$ cat config.mk
export PLATFORM = asap7
export DESIGN_NAME = regression_predictor
export DESIGN_NICKNAME = d
export VERILOG_FILES = /design/src/rtl/regression_predictor.sv
export SDC_FILE = /design/constraint.sdc
export NUM_CORES = 1
export LEC_CHECK = 0
export BUFFER_PORTS_ARGS = -buffer_cell BUFx2_ASAP7_75t_R
export CELL_PAD_IN_SITES_DETAIL_PLACEMENT = 1
export CELL_PAD_IN_SITES_GLOBAL_PLACEMENT = 2
export CORE_MARGIN = 1
export CORE_UTILIZATION = 28
export CORNER = BC
export DETAILED_ROUTE_END_ITERATION = 12
export PLACE_DENSITY = 0.62
export SLEW_MARGIN = 20
export SYNTH_ARGS = -nofsm -noshare
export SYNTH_HDL_FRONTEND = slang
export SYNTH_SLANG_ARGS = --single-unit
export TNS_END_PERCENT = 50
$ cat constraint.sdc
# times in ps, capacitances in fF
create_clock -name clk -period 740 [get_ports clk]
set_input_delay 37 -clock clk [delete_from_list [all_inputs] [get_ports clk]]
set_output_delay 37 -clock clk [all_outputs]
set_load 3 [all_outputs]
$ cat src/rtl/regression_predictor.sv
// Prediction stage behind the linear-regression core: y_hat = B0 + B1*x in Q(WIDTH-FRAC).FRAC, FIFO-buffered.
// Define PRED_SAT_EN to clamp results to the WIDTH-bit signed range instead of wrapping.
module regression_predictor #(
    parameter int WIDTH     = 20,
    parameter int FRAC      = 10,
    parameter int OUT_DEPTH = 4
) (
    input  logic             clk,
    input  logic             rst,
    input  logic             coefValid,
    input  logic [WIDTH-1:0] inB0,
    input  logic [WIDTH-1:0] inB1,
    input  logic [WIDTH-1:0] inErr,
    input  logic             xValid,
    input  logic [WIDTH-1:0] xIn,
    output logic             xReady,
    output logic             yValid,
    output logic [WIDTH-1:0] yOut,
    input  logic             yReady,
    output logic [WIDTH-1:0] errOut,
    output logic             modelLoaded,
    output logic [15:0]      predCount
);

    localparam int PROD_W   = 2 * WIDTH;
    localparam int SUM_W    = WIDTH + 1 + FRAC;
    localparam int AW       = $clog2(OUT_DEPTH);
    localparam int CW       = AW + 1;
    localparam int CREDIT_W = AW + 2;

    typedef enum logic [1:0] {IDLE, RUN, DRAIN} state_t;

    state_t                   state_q, state_d;
    logic [WIDTH-1:0]         b0_q, b0_d, b1_q, b1_d, err_q, err_d;
    logic [WIDTH-1:0]         sh_b0_q, sh_b0_d, sh_b1_q, sh_b1_d, sh_err_q, sh_err_d;
    logic                     loaded_q, loaded_d;
    logic [15:0]              pred_count_q, pred_count_d;
    logic                     xready_q, xready_d;
    logic                     s1_valid_q, s1_valid_d;
    logic signed [PROD_W-1:0] s1_prod_q, s1_prod_d;
    logic                     s2_valid_q, s2_valid_d;
    logic [WIDTH-1:0]         s2_y_q, s2_y_d;
    logic [WIDTH-1:0]         fifo_mem_q [OUT_DEPTH];
    logic [WIDTH-1:0]         fifo_mem_d [OUT_DEPTH];
    logic [AW-1:0]            wr_ptr_q, wr_ptr_d, rd_ptr_q, rd_ptr_d;
    logic [CW-1:0]            fifo_count_q, fifo_count_d;

    logic                     accept, push, pop;
    logic signed [PROD_W-1:0] b1_ext, x_ext;
    logic signed [SUM_W-1:0]  prod_shift, b0_ext, y_sum;
    logic [WIDTH-1:0]         y_result;
    logic [CREDIT_W-1:0]      credit;

    assign accept = xready_q && xValid;
    assign push   = s2_valid_q;
    assign pop    = (fifo_count_q != '0) && yReady;

    // Active B0 is safe in stage 2: the active set only changes while the pipeline is empty.
    always_comb begin
        b1_ext     = {{WIDTH{b1_q[WIDTH-1]}}, b1_q};
        x_ext      = {{WIDTH{xIn[WIDTH-1]}}, xIn};
        prod_shift = SUM_W'(s1_prod_q >>> FRAC);
        b0_ext     = {{(SUM_W-WIDTH){b0_q[WIDTH-1]}}, b0_q};
        y_sum      = prod_shift + b0_ext;
`ifdef PRED_SAT_EN
        if (!y_sum[SUM_W-1] && (|y_sum[SUM_W-2:WIDTH-1])) begin
            y_result = {1'b0, {(WIDTH-1){1'b1}}};
        end else if (y_sum[SUM_W-1] && !(&y_sum[SUM_W-2:WIDTH-1])) begin
            y_result = {1'b1, {(WIDTH-1){1'b0}}};
        end else begin
            y_result = y_sum[WIDTH-1:0];
        end
`else
        y_result = WIDTH'(y_sum);
`endif
    end

    always_comb begin
        state_d      = state_q;
        b0_d         = b0_q;
        b1_d         = b1_q;
        err_d        = err_q;
        sh_b0_d      = sh_b0_q;
        sh_b1_d      = sh_b1_q;
        sh_err_d     = sh_err_q;
        loaded_d     = loaded_q;
        pred_count_d = push ? pred_count_q + 16'd1 : pred_count_q;

        s1_valid_d = accept;
        s1_prod_d  = accept ? b1_ext * x_ext : s1_prod_q;
        s2_valid_d = s1_valid_q;
        s2_y_d     = s1_valid_q ? y_result : s2_y_q;

        case (state_q)
            IDLE: begin
                if (coefValid) begin
                    b0_d         = inB0;
                    b1_d         = inB1;
                    err_d        = inErr;
                    loaded_d     = 1'b1;
                    pred_count_d = '0;
                    state_d      = RUN;
                end
            end
            RUN: begin
                if (coefValid) begin
                    sh_b0_d  = inB0;
                    sh_b1_d  = inB1;
                    sh_err_d = inErr;
                    state_d  = DRAIN;
                end
            end
            DRAIN: begin
                if (coefValid) begin
                    sh_b0_d  = inB0;
                    sh_b1_d  = inB1;
                    sh_err_d = inErr;
                end
                // A set arriving on the copy cycle itself still wins over the older shadow.
                if (!s1_valid_q && !s2_valid_q) begin
                    b0_d         = coefValid ? inB0  : sh_b0_q;
                    b1_d         = coefValid ? inB1  : sh_b1_q;
                    err_d        = coefValid ? inErr : sh_err_q;
                    pred_count_d = '0;
                    state_d      = RUN;
                end
            end
            default: state_d = IDLE;
        endcase

        fifo_mem_d = fifo_mem_q;
        wr_ptr_d   = wr_ptr_q;
        rd_ptr_d   = rd_ptr_q;
        if (push) begin
            fifo_mem_d[wr_ptr_q] = s2_y_q;
            wr_ptr_d             = wr_ptr_q + AW'(1);
        end
        if (pop) begin
            rd_ptr_d = rd_ptr_q + AW'(1);
        end
        case ({push, pop})
            2'b10:   fifo_count_d = fifo_count_q + CW'(1);
            2'b01:   fifo_count_d = fifo_count_q - CW'(1);
            default: fifo_count_d = fifo_count_q;
        endcase

        // Credit counts samples still in the pipeline so a full FIFO can never be overrun.
        credit   = CREDIT_W'(fifo_count_d) + CREDIT_W'(s1_valid_d) + CREDIT_W'(s2_valid_d);
        xready_d = (state_d == RUN) && (credit < CREDIT_W'(OUT_DEPTH));
    end

    always_ff @(posedge clk) begin
        if (rst) begin
            state_q      <= IDLE;
            b0_q         <= '0;
            b1_q         <= '0;
            err_q        <= '0;
            sh_b0_q      <= '0;
            sh_b1_q      <= '0;
            sh_err_q     <= '0;
            loaded_q     <= 1'b0;
            pred_count_q <= '0;
            xready_q     <= 1'b0;
            s1_valid_q   <= 1'b0;
            s1_prod_q    <= '0;
            s2_valid_q   <= 1'b0;
            s2_y_q       <= '0;
            wr_ptr_q     <= '0;
            rd_ptr_q     <= '0;
            fifo_count_q <= '0;
            for (int i = 0; i < OUT_DEPTH; i++) begin
                fifo_mem_q[i] <= '0;
            end
        end else begin
            state_q      <= state_d;
            b0_q         <= b0_d;
            b1_q         <= b1_d;
            err_q        <= err_d;
            sh_b0_q      <= sh_b0_d;
            sh_b1_q      <= sh_b1_d;
            sh_err_q     <= sh_err_d;
            loaded_q     <= loaded_d;
            pred_count_q <= pred_count_d;
            xready_q     <= xready_d;
            s1_valid_q   <= s1_valid_d;
            s1_prod_q    <= s1_prod_d;
            s2_valid_q   <= s2_valid_d;
            s2_y_q       <= s2_y_d;
            wr_ptr_q     <= wr_ptr_d;
            rd_ptr_q     <= rd_ptr_d;
            fifo_count_q <= fifo_count_d;
            fifo_mem_q   <= fifo_mem_d;
        end
    end

    assign xReady      = xready_q;
    assign yValid      = (fifo_count_q != '0);
    assign yOut        = fifo_mem_q[rd_ptr_q];
    assign errOut      = err_q;
    assign modelLoaded = loaded_q;
    assign predCount   = pred_count_q;

endmodule

==> results of run 1 <==
-- how the worst max path moves through the flow --
stage	slack, ps	from	cells past startpoint	to
3_5_place_dp	56	b1_q[5]	25	s1_prod_q[27]
3_3_place_gp	58	b1_q[8]	26	s1_prod_q[26]
5_1_grt	21	b1_q[5]	24	s1_prod_q[29]
6_report	50	b1_q[5]	25	s1_prod_q[29]
2_1_floorplan	106	b1_q[10]	27	s1_prod_q[29]
4_1_cts	51	b1_q[5]	25	s1_prod_q[29]
-- per-layer routing --
layer  wire [um]  track usage, %  vias to the layer above
M7             0               0                        -
M6             3               0                        0
M5           172            1.17                        2
M4           389           0.609                      135
M3          4720            17.0                      885
M2          3870            19.1                    14417
M1             -               -                     8744
-- flip-flops by register name, summed over array words and instances, names as in the netlist --
name          cells
s1_valid_q        1
b0_q             20
fifo_count_q      3
sh_b0_q          20
state_q           2
errOut           20
modelLoaded       1
rd_ptr_q          2
sh_err_q         20
predCount        16
s2_y_q           20
push              1
b1_q             20
sh_b1_q          20
fifo_mem_q       80
s1_prod_q        20
wr_ptr_q          2
xReady            1
-- power by group --
group | switching [uW] | internal [uW] | leakage [uW]
combinational | 1970 | 1900 | 0.214
sequential | 47.9 | 606 | 0.0440
clock | 232 | 243 | 0.00698
total | 2250 | 2750 | 0.265
-- cells by family after synthesis --
group / Yosys count
DFF: 269
adders and majority gates: 355
AOI/OAI and AO/OA: 500
and+or+nand+nor: 821
buffers and inverters: 854
xor gates and xnor gates: 164
-- tightest hold or removal path: cells and delay by family --
| kind | cells | cell delay (ps) |
|---|---|---|
| simple gates | 1 | 15 |
| buf+inv | 2 | 30 |
-- final cells by class --
cell class	count	share of cell area (%)
Tap cell	326	2.53
Inverter	676	7.91
Timing Repair Buffer	297	6.01
Multi-Input combinational cell	1840	60.6
Sequential cell	269	20.9
Clock inverter	9	0.435
Clock buffer	23	1.64
-- synth_stat cells (all sizes together) --
| library cell | n | share of area [%] |
|---|---|---|
| NOR2 | 56 | 1.4 |
| AND3 | 37 | 0.93 |
| BUF | 178 | 3.8 |
| AOI22 | 3 | 0.13 |
| AO211 | 8 | 0.53 |
| NAND3 | 1 | 0.046 |
| AO21 | 81 | 2.0 |
| OR2 | 43 | 1.1 |
| OR3 | 42 | 1.1 |
| AO32 | 1 | 0.033 |
| FA | 302 | 18 |
| AO222 | 1 | 0.050 |
| XNOR2 | 105 | 4.8 |
| AOI21 | 17 | 0.57 |
| OAI21 | 10 | 0.33 |
| MAJ | 53 | 2.0 |
| XOR2 | 59 | 2.7 |
| AO221 | 6 | 0.25 |
| AOI211 | 61 | 3.1 |
| DFFHQN | 269 | 22 |
| AND2 | 343 | 8.6 |
| NAND2 | 288 | 7.2 |
| OA211 | 283 | 9.5 |
| OR4 | 4 | 0.12 |
| OR5 | 1 | 0.033 |
| AND5 | 1 | 0.033 |
| AND4 | 4 | 0.12 |
| OA21 | 29 | 0.85 |
| NOR3 | 1 | 0.046 |
| INV | 676 | 8.5 |
-- through the flow --
step | setup slack (ps) | util, % | hold WS, ps | total power (uW) | instance area (sq um)
floorplan | 106 | - | 32.4 | 4150 | 349
global placement | 58.1 | 29.1 | 40.3 | 4550 | 360
detailed placement | 55.7 | 29.1 | 40.3 | 4580 | 360
CTS | 51.2 | 30.2 | 0.00804 | 5060 | 374
global route | 20.9 | 30.4 | 0.260 | 5230 | 376
finish | 49.5 | 30.4 | 3.92 | 5000 | 376
==> results.md, run 1 <==
- The height of the die is roughly 37 um.
- The count of clock tree sinks is 269.
- After detailed routing, the average wire length per cell comes to 2.66 um.
- In this run the critical register-to-register path is launched from b1_q[5].
- The via count of the first global-routing pass is 23,905.
- The startpoint-to-endpoint class of the critical path is flop to flop.
- Setup total negative slack on the finished layout was measured at 0 ps.
- Once the clock tree was built, the setup fixing pass inserted 0 buffers.
- The pin count of the biggest net entering global routing is around 110.
- The highest net fanout along the worst path is 19.
- After synthesis the netlist holds a flip-flop and latch count of approximately 270.
- The first detailed-routing pass ran for 4 iterations.
- Counting the fill cells in the layout gives just under 7,000.
- After the first detailed-routing iteration, the DRC count stood at 630.
- Summed over all cells, the static leakage comes to between 0.2 and 0.3 uW.
- The total wirelength of the detailed-routed design is 9150 um.
- The count of buffers added on input and output ports is between 100 and 150.
- The number of buffers and inverters on the critical path is 6.
- Of the total synthesized cell area, the portion taken by full adders, half adders and majority gates is between 10% and 20%.
- The clock tree from TritonCTS is built.
- The number of pins exceeding their max-slew limit in the final report is 0.
- CTS built an H-tree with a depth of 1.
- In the final layout, flip-flops and latches occupy between 70 and 80 sq um.
- The worst-case clock buffer depth is 3.
- The setup slack of the worst register-to-register path is a little under 50 ps.
- After the last flow step, the layout net total stands at about 3,500.
- The placeable core region is 1240 sq um.
- After clock tree synthesis, the clock-pin slew on the worst setup and hold paths is roughly 15 ps.
- For this design, the slowest cell found on the critical path is FAx1.
- Global routing used 7.87% of the available tracks.
- The worst setup path is launched from a flop.
- After synthesis, the netlist uses 40 different library cells.
- In this run the core area contains 130 standard-cell rows.
- The gate count after technology mapping is approximately 3,000.
- The floorplan die area is 1390 sq um.
- The final antenna-violating net count is 0.
- For this run the aggregate overflow at the end of global routing stands at 0.
- The share of the clock period used by the worst path is approximately 93%.
- The main combinational cell family by area after synthesis is simple AND/OR/NAND/NOR gates.
- The simple-gate share of the synthesized area is 20.7%.
- The worst reg2reg path endpoint is s1_prod_q[29].
- Summing all multi-input logic gate instances after layout gives around 230 sq um.
- The later pin in the worst-skew pair is clocked with a latency of around 70 ps.
- The number of nets produced by synthesis is roughly 3,400.
- After the flow finishes, the layout carries non-filler instances totaling between 3,000 and 4,000.
- For this run, design rule violations remaining after detail routing come to 0.
- Compared with the post-synthesis result, the final layout area differs by 7.63%.
- The final-report setup violation count is 0.
- The area of the mapped netlist is 349 sq um.
- The wire length of the first global-routing pass is approximately 14,000 um.
- The number of failing hold endpoints at the final stage is 0.
- The post-cts gate resize count is 0.
- The number of clock buffers added by TritonCTS is 18.
- The number of placed instances, taps included, is around 3,300.
- Along the worst hold path, the cell count comes to 3.
- The tool flagged a number of max-cap violations equal to 0.
- The final setup skew is 9.70 ps.
- For this run, the number of Yosys warnings is 1.
- In this design, the largest share of critical-path delay is due to adder cells.
- The transition time of the tightest slew-check pin is approximately 210 ps.
- The arrival time of the worst setup path is 742 ps.
- The depth of the most critical reg-to-reg path is 25.
- Summing the areas of all compound-gate instances in the mapped netlist gives approximately 17% of the synthesized area.
- The portion of the post-synthesis area used by sequential elements is between 20% and 30%.
- The final period demand of the worst path is between 600 and 700 ps.
- The maximum vdd ir drop is approximately 8.4 mV.
- The destination of the worst hold path is s1_valid_q.
- Setup repair after global routing left no endpoint under its margin.
- The relative slew slack is around 34%.
- From left edge to right edge, the die measures roughly 37 um.
- The largest incremental delay on the critical path is a little under 70 ps.
- The maximum clock frequency is around 1400 MHz.
- The global placement routability congestion is around 0.57.
- The most common library cell in the layout ignoring fill and taps is INVx1.
- The routed layout has between 20,000 and 25,000 vias.
- The parity-gate share of the synthesized area counting xor and xnor cells is 7.55%.
- The run finished with clean final reports.
- The number of placed I/O pins is 144.
- The number of antenna diodes in the final layout is 0.
- Averaged over all synthesized cells, the footprint is ~0.12 sq um.
- The min-delay analysis places its worst path in the category input pin to flop.
- The post-route netlist has between 40 and 50% of its cells at a drive strength greater than 1.
- The quantity of hold-fixing buffers added after cts is 92.
- For the worst setup path, the data required time is roughly 790 ps.
- The top cell types in the final layout, fill and taps aside, are INVx1 (669), AND2x2 (343), FAx1 (302), NAND2x1 (286), OA211x2 (283).
- Once detailed placement completed, the half-perimeter wirelength came to roughly 6900 um.
- In this run the most critical hold path is launched from xValid.
- The nature of the critical path endpoint is a flop.
- The master cell of the clock root buffer is BUFx8.
- The areal power density over the cells is 13,300 nW/um^2.
- Once the floorplan was initialized, standard cells occupied approximately 28% of the core.
- Using the TritonRoute via totals, the vias-per-cell ratio works out to ~7.
Power figures use the tool's default switching activity.
==> run 2: changes to the inputs <==
--- a/config.mk
+++ b/config.mk
@@ -13,6 +13,7 @@
 export CORNER = BC
 export DETAILED_ROUTE_END_ITERATION = 12
 export PLACE_DENSITY = 0.62
+export RECOVER_POWER = 100
 export SLEW_MARGIN = 20
 export SYNTH_ARGS = -nofsm -noshare
 export SYNTH_HDL_FRONTEND = slang
==> run 2 against run 1 <==
Net effect:
- count of clock-buffer cells in the layout unchanged
- global-route usage unchanged
- critical path depth did not move
- largest cell class unchanged
- sequential share of layout area hardly changed
- combinational power about the same
- register-to-register slack got worse by 2 ps
- non-clock buffer count is the same
==> results.md, run 2 (synthesized netlist as in run 1, its figures left out) <==
- The number of flip-flops under the largest register name came to 80 (unchanged).
- The most utilized layer in the global route result is M2 (unchanged).
- The routed wire length per instance is 2.66 um (about the same).
- The share of the clock period used by the worst path came to 93.6% (was 93.3%).
- The number of failing hold endpoints at the final stage is 0 (unchanged).
- The leakage dissipation is 0.265 uW (about the same).
- The total power of the final layout is 5010 uW (was 5000 uW).
- The post-detailed-route DRC marker count is 0 (unchanged).
- The routed length on M2 is 3880 um (was 3870 um).
- The startpoint-to-endpoint class of the critical path is flop to flop (unchanged).
- The number of clock buffers inserted by TritonCTS is 18 (unchanged).
- The height of the die is 37.3 um (unchanged).
- The most common library cell in the layout ignoring fill and taps is INVx1 (unchanged).
- The highest net fanout along the worst path came to 19 (unchanged).
- The count of TritonRoute iterations in the first routing pass is 6 (was 4).
- The setup slack of the worst register-to-register path is 47 ps (was 50 ps).
- The final-layout setup total negative slack is 0 ps (unchanged).
- The total number of vias is 24,165 (was 24,183).
- The final HPWL from detailed placement is 6940 um (unchanged).
- The worst hold-check path type is input pin to flop (unchanged).
- The fraction of layout instances using a drive strength above 1 is 40.4% (was 40.5%).
- The M3 global-route usage came to 17.0% (unchanged).
- Setup repair after global routing missed its margin: false (unchanged).
- The critical path data required time is 791 ps (about the same).
- The number of rows created at floorplan came to 130 (unchanged).
- The areal power density over the cells is 13,300 nW/um^2 (about the same).
- The level count of the clock H-tree is 1 (unchanged).
- The number of buffer cells added on primary ports was 143 (unchanged).
- The post-cts gate resize count was 0 (unchanged).
- The global placement routability congestion is 0.568 (unchanged).
- Highest-count cells in the layout ignoring fill and taps: INVx1 (670), AND2x2 (343), FAx1 (302), NAND2x1 (287), OA211x2 (283) (was INVx1 (669), AND2x2 (343), FAx1 (302), NAND2x1 (286), OA211x2 (283)).
- The pin count of the biggest net entering global routing is 105 (unchanged).
- The clock latency at the later pin of the worst-skew pair was 70 ps (about the same).
- The final antenna-violating net count is 0 (unchanged).
- The quantity of hold-fixing buffers added after cts is 92 (unchanged).
- The clock tree from TritonCTS is built (unchanged).
- The clock transition at the registers of the reported paths is 15 ps (about the same).
- The M2 usage is 19.1% (unchanged).
- The total overflow reported by the global router is 0 (unchanged).
- The max capacitance violation total was 0 (unchanged).
- The M4 routed wirelength was 378 um (was 389 um).
- The filler cell count in the final layout is 6,853 (was 6,849).
- The nature of the critical path endpoint is a flop (unchanged).
- The M4 track demand over resource came to 0.609% (unchanged).
- The count of clock tree sinks is 269 (unchanged).
- The final setup skew is 9.79 ps (was 9.70 ps).
- The wire length of the first global-routing pass is 13,900 um (unchanged).
- The wire length on M3 came to 4730 um (was 4720 um).
- Result of the run: finished clean (unchanged).
- The total wirelength of the detailed-routed design is 9160 um (was 9150 um).
- The master cell of the clock root buffer is BUFx8 (unchanged).
- The final period demand of the worst path is 693 ps (was 690 ps).
- The maximum vdd ir drop is 8.37 mV (about the same).
- The most flop-heavy register is fifo_mem_q (unchanged).
- The number of nets at the end of the flow is 3,489 (unchanged).
- The maximum clock frequency was 1440 MHz (was 1450 MHz).
- The post-CTS setup repair buffer count is 0 (unchanged).
- The final-report setup violation count is 0 (unchanged).
- The worst-case clock buffer depth is 3 (unchanged).
- The placeable core region is 1240 sq um (unchanged).
- The synthesis-to-layout area growth is 7.50% (was 7.63%).
- The transition time of the tightest slew-check pin came to 299 ps (was 210 ps).
- The mean number of vias per cell is 7.02 (was 7.03).
- The via count of the first global-routing pass is 23,905 (unchanged).
- The kind of start point of the critical path was a flop (unchanged).
- The die width came to 37.3 um (unchanged).
- The number of pins exceeding their max-slew limit in the final report was 0 (unchanged).
- The relative slew slack is 6.41% (was 34.4%).
- The initial core utilization was 28.2% (unchanged).
- The number of diodes is 0 (unchanged).
- The number of placed I/O pins is 144 (unchanged).
- The floorplan die area came to 1390 sq um (unchanged).
- The overall track demand over capacity in global routing is 7.87% (unchanged).
- The arrival time of the worst setup path was 744 ps (was 742 ps).
- The first-iteration detailed-routing DRC count is 631 (was 630).
## run 2: final timing paths
| kind | start | endpoint | cells past startpoint |
|---|---|---|---|
| max | b1_q[7] | s1_prod_q[29] | 25 |
| max reg2reg | b1_q[7] | s1_prod_q[29] | 25 |
| min reg2reg | errOut[15] | errOut[15] | 1 |
| min | xValid | s1_valid_q | 3 |
## run 2: power by group
group	leakage [uW]	internal (uW)	switching (uW)	total [uW]
logic	0.214	1900	1980	3880
registers	0.0440	606	47.8	654
clock network	0.00698	243	233	476
total	0.265	2750	2260	5010
## run 2: layout make-up
class                           count  area, sq um  share of cell area (%)
Multi-Input combinational cell   1840          228                    60.7
Timing Repair Buffer              297         22.2                    5.92
Clock buffer                       23         6.15                    1.64
Inverter                          676         29.7                    7.91
Tap cell                          326         9.51                    2.53
Clock inverter                      9         1.63                   0.435
Sequential cell                   269         78.5                    20.9
## run 2: critical path: stages, from the launching register on
cell	delay (ps)
DFFHQNx1	53
INVx1	49
AND2x2	34
FAx1	29
INVx1	14
FAx1	30
INVx1	16
FAx1	30
INVx1	14
FAx1	40
INVx1	14
FAx1	33
INVx1	14
FAx1	70
OR2x2	35
AND3x1	14
NAND2x1	13
OR3x1	17
AO221x1	26
NAND2x1	12
OA211x2	28
OA21x2	20
OA21x2	19
OA21x2	17
OR3x1	21
AOI21x1	9
## run 2: layer usage
metal | share of wire (%) | vias up
M7 | 0 | -
M6 | 0 | 0
M5 | 1.9 | 0
M4 | 4.1 | 134
M3 | 52 | 835
M2 | 42 | 14452
M1 | - | 8744
## run 2: per-stage QoR
stage	instances	util (%)	cell area, sq um	hold WS (ps)	setup WS [ps]
2_1_floorplan	2963	-	349	32.4	106
3_3_place_gp	3297	29.1	360	40.3	58.1
3_5_place_dp	3297	29.1	360	40.3	55.7
4_1_cts	3421	30.2	374	0.00804	51.2
5_1_grt	3440	30.3	375	0.260	21.0
6_report	3440	30.3	375	3.92	47.3
==> run 3: changes to the inputs <==
--- a/config.mk
+++ b/config.mk
@@ -9,10 +9,10 @@
 export CELL_PAD_IN_SITES_DETAIL_PLACEMENT = 1
 export CELL_PAD_IN_SITES_GLOBAL_PLACEMENT = 2
 export CORE_MARGIN = 1
-export CORE_UTILIZATION = 28
+export CORE_UTILIZATION = 41
 export CORNER = BC
 export DETAILED_ROUTE_END_ITERATION = 12
-export PLACE_DENSITY = 0.62
+export PLACE_DENSITY = 0.84
 export RECOVER_POWER = 100
 export SLEW_MARGIN = 20
 export SYNTH_ARGS = -nofsm -noshare
==> run 3 against run 2 <==
Net effect:
- the flow now finishes with violations (max-capacitance violations, max-slew violations)
- die area decreased by 30%
- first-iteration DRC count fell by 6.5%
- combinational power is essentially flat
- maximum frequency decreased by 1.3%
- core utilization up 14 points
- critical endpoint unchanged
- register-to-register slack worse by 9 ps
- worst setup slack got worse by 9.0 ps
==> results.md, run 3 (synthesized netlist as in run 1, its figures left out) <==
- Result of the run: complete, but fails checks (was finished clean).
- The final reports fail on max-capacitance violations, max-slew violations.
- The floorplan die area came to 972 sq um (was 1390 sq um).
- Highest-count cells in the layout ignoring fill and taps: INVx1 (670), AND2x2 (343), FAx1 (302), NAND2x1 (287), OA211x2 (283) (unchanged).
- The count of clock tree sinks is 269 (unchanged).
- The number of nets at the end of the flow is 3,448 (was 3,489).
- The areal power density over the cells is 13,500 nW/um^2 (was 13,300 nW/um^2).
- The number of pins exceeding their max-slew limit in the final report came to 125 (was 0).
- The height of the die is 31.2 um (was 37.3 um).
- The first-iteration detailed-routing DRC count is 590 (was 631).
- The startpoint-to-endpoint class of the critical path was flop to flop (unchanged).
- The worst-case clock buffer depth is 3 (unchanged).
- The number of clock buffers inserted by TritonCTS is 17 (was 18).
- The area occupied by registers is 78.5 sq um (unchanged).
- The area of combinational cells with multiple inputs was 228 sq um (unchanged).
- The routed wire length per instance came to 2.44 um (was 2.66 um).
- The placeable core region is 841 sq um (was 1240 sq um).
- The synthesis-to-layout area growth came to 6.13% (was 7.50%).
- The number of rows created at floorplan is 107 (was 130).
- The M4 routed wirelength was 519 um (was 378 um).
- The total overflow reported by the global router is 0 (unchanged).
- The number of placed I/O pins is 144 (unchanged).
- The clock tree from TritonCTS is built (unchanged).
- The wire length on M3 is 4300 um (was 4730 um).
- The via count of the first global-routing pass is 23,935 (was 23,905).
- The leakage dissipation came to 0.263 uW (was 0.265 uW).
- The clock transition at the registers of the reported paths came to 17 ps (was 15 ps).
- The pin count of the biggest net entering global routing is 125 (was 105).
- The transition time of the tightest slew-check pin came to 544 ps (was 299 ps).
- The topmost layer with routed signal wires is M5 (unchanged).
- The maximum vdd ir drop was 8.87 mV (was 8.37 mV).
- The total number of vias is 23,950 (was 24,165).
- The routed length on M2 is 3160 um (was 3880 um).
- The post-detailed-route DRC marker count was 0 (unchanged).
- The clock latency at the later pin of the worst-skew pair is 67 ps (was 70 ps).
- The total wirelength of the detailed-routed design is 8160 um (was 9160 um).
- The final period demand of the worst path is 702 ps (was 693 ps).
- The most flop-heavy register is fifo_mem_q (unchanged).
- The number of failing hold endpoints at the final stage was 0 (unchanged).
- The die width is 31.2 um (was 37.3 um).
- The global placement routability congestion is 0.590 (was 0.568).
- The most common library cell in the layout ignoring fill and taps is INVx1 (unchanged).
- The count of TritonRoute iterations in the first routing pass is 6 (unchanged).
- The worst hold margin is 3.27 ps (was 3.92 ps).
- The highest net fanout along the worst path is 15 (was 19).
- The relative slew slack came to -70.1% (was 6.41%).
- The final HPWL from detailed placement is 6260 um (was 6940 um).
- The instance count along the most critical hold path came to 3 (unchanged).
- The final setup skew is 7.46 ps (was 9.79 ps).
- The wire length of the first global-routing pass is 12,800 um (was 13,900 um).
- The kind of start point of the critical path is a flop (unchanged).
- The initial core utilization was 41.5% (was 28.2%).
- The final-report setup violation count was 0 (unchanged).
- The post-CTS setup repair buffer count is 0 (unchanged).
- The max capacitance violation total is 1 (was 0).
- The critical path data required time is 789 ps (was 791 ps).
- Setup repair after global routing missed its margin: false (unchanged).
- The worst hold-check path type is input pin to flop (unchanged).
- The number of flip-flops under the largest register name is 80 (unchanged).
- The overall track demand over capacity in global routing is 10.2% (was 7.87%).
- The share of the clock period used by the worst path is 94.8% (was 93.6%).
- The mean number of vias per cell is 7.17 (was 7.02).
- The number of diodes is 0 (unchanged).
- The nature of the critical path endpoint was a flop (unchanged).
- The fraction of layout instances using a drive strength above 1 came to 39.6% (was 40.4%).
- The depth of the most critical reg-to-reg path is 23 (was 25).
- The arrival time of the worst setup path came to 751 ps (was 744 ps).
- The master cell of the clock root buffer is BUFx8 (unchanged).
- The level count of the clock H-tree came to 1 (unchanged).
- The final antenna-violating net count is 0 (unchanged).
- The final-layout setup total negative slack is 0 ps (unchanged).
- The filler cell count in the final layout is 5,532 (was 6,853).
- The number of buffer cells added on primary ports is 143 (unchanged).
- The maximum clock frequency came to 1430 MHz (was 1440 MHz).
[run 3: cell count changes in the layout (fill, tap and decap cells not counted), moves of 2 or more]
cell and delta:
BUFx16f -2, INVx6 -2, BUFx3 -16, BUFx24 +4, BUFx2 -26
[run 3: metrics by stage]
| step | utilization, % | setup WS, ps | area (sq um) | power, uW | cells |
|---|---|---|---|---|---|
| floorplan | - | 106 | 349 | 4150 | 2963 |
| finish | 44.1 | 38.3 | 371 | 5000 | 3338 |
| CTS | 44.1 | 40.2 | 371 | 5040 | 3336 |
| detailed placement | 42.4 | 55.4 | 356 | 4550 | 3222 |
| global placement | 42.4 | 69.3 | 356 | 4500 | 3222 |
| global route | 44.1 | 19.1 | 371 | 5210 | 3338 |
[run 3: path summary, 6_finish.rpt]
kind | start | endpoint | slack [ps]
setup / recovery | b1_q[2] | s1_prod_q[29] | 38
hold / removal | inB0[11] | sh_b0_q[11] | 3
setup reg to reg | b1_q[2] | s1_prod_q[29] | 38
hold reg to reg | errOut[12] | errOut[12] | 40
[run 3: cell type report]
type	instances	area share (%)
flip-flops and latches	269	21.2
multi-input cells	1840	61.4
inverters	676	8.01
clock inverters	6	0.268
well taps	268	2.11
clock buffers	22	1.86
repair buffers	257	5.15
[run 3: worst max-delay path, cell delays in order, from the launching register on]
cell and delay, ps:
DFFHQNx1 61, INVx1 47, AND2x2 33, XNOR2x2 22, XNOR2x2 27, FAx1 45
OR3x1 28, INVx1 14, FAx1 52, XOR2x2 34, FAx1 29, INVx1 14
FAx1 70, OR2x2 28, MAJx2 18, AND2x2 17, AO21x1 14, INVx1 7
OA211x2 29, OA21x2 20, OA21x2 19, OA21x2 17, OR3x1 21, AOI21x1 9
[run 3: what timing repair did]
item	in CTS	in global routing
endpoints found under the hold margin	93	2
hold buffers	86	2
resized for setup	0	0
[run 3: where the power goes]
| part | switching, uW | internal, uW |
|---|---|---|
| logic | 1970 | 1890 |
| registers | 46.4 | 607 |
| clock network | 216 | 273 |
[run 3: per-layer routing]
metal,vias to the layer above,global-route usage [%]
M1,8666,-
M2,14107,23.7
M3,1033,22.4
M4,144,1.33
M5,0,1.50
M6,0,0
M7,-,0
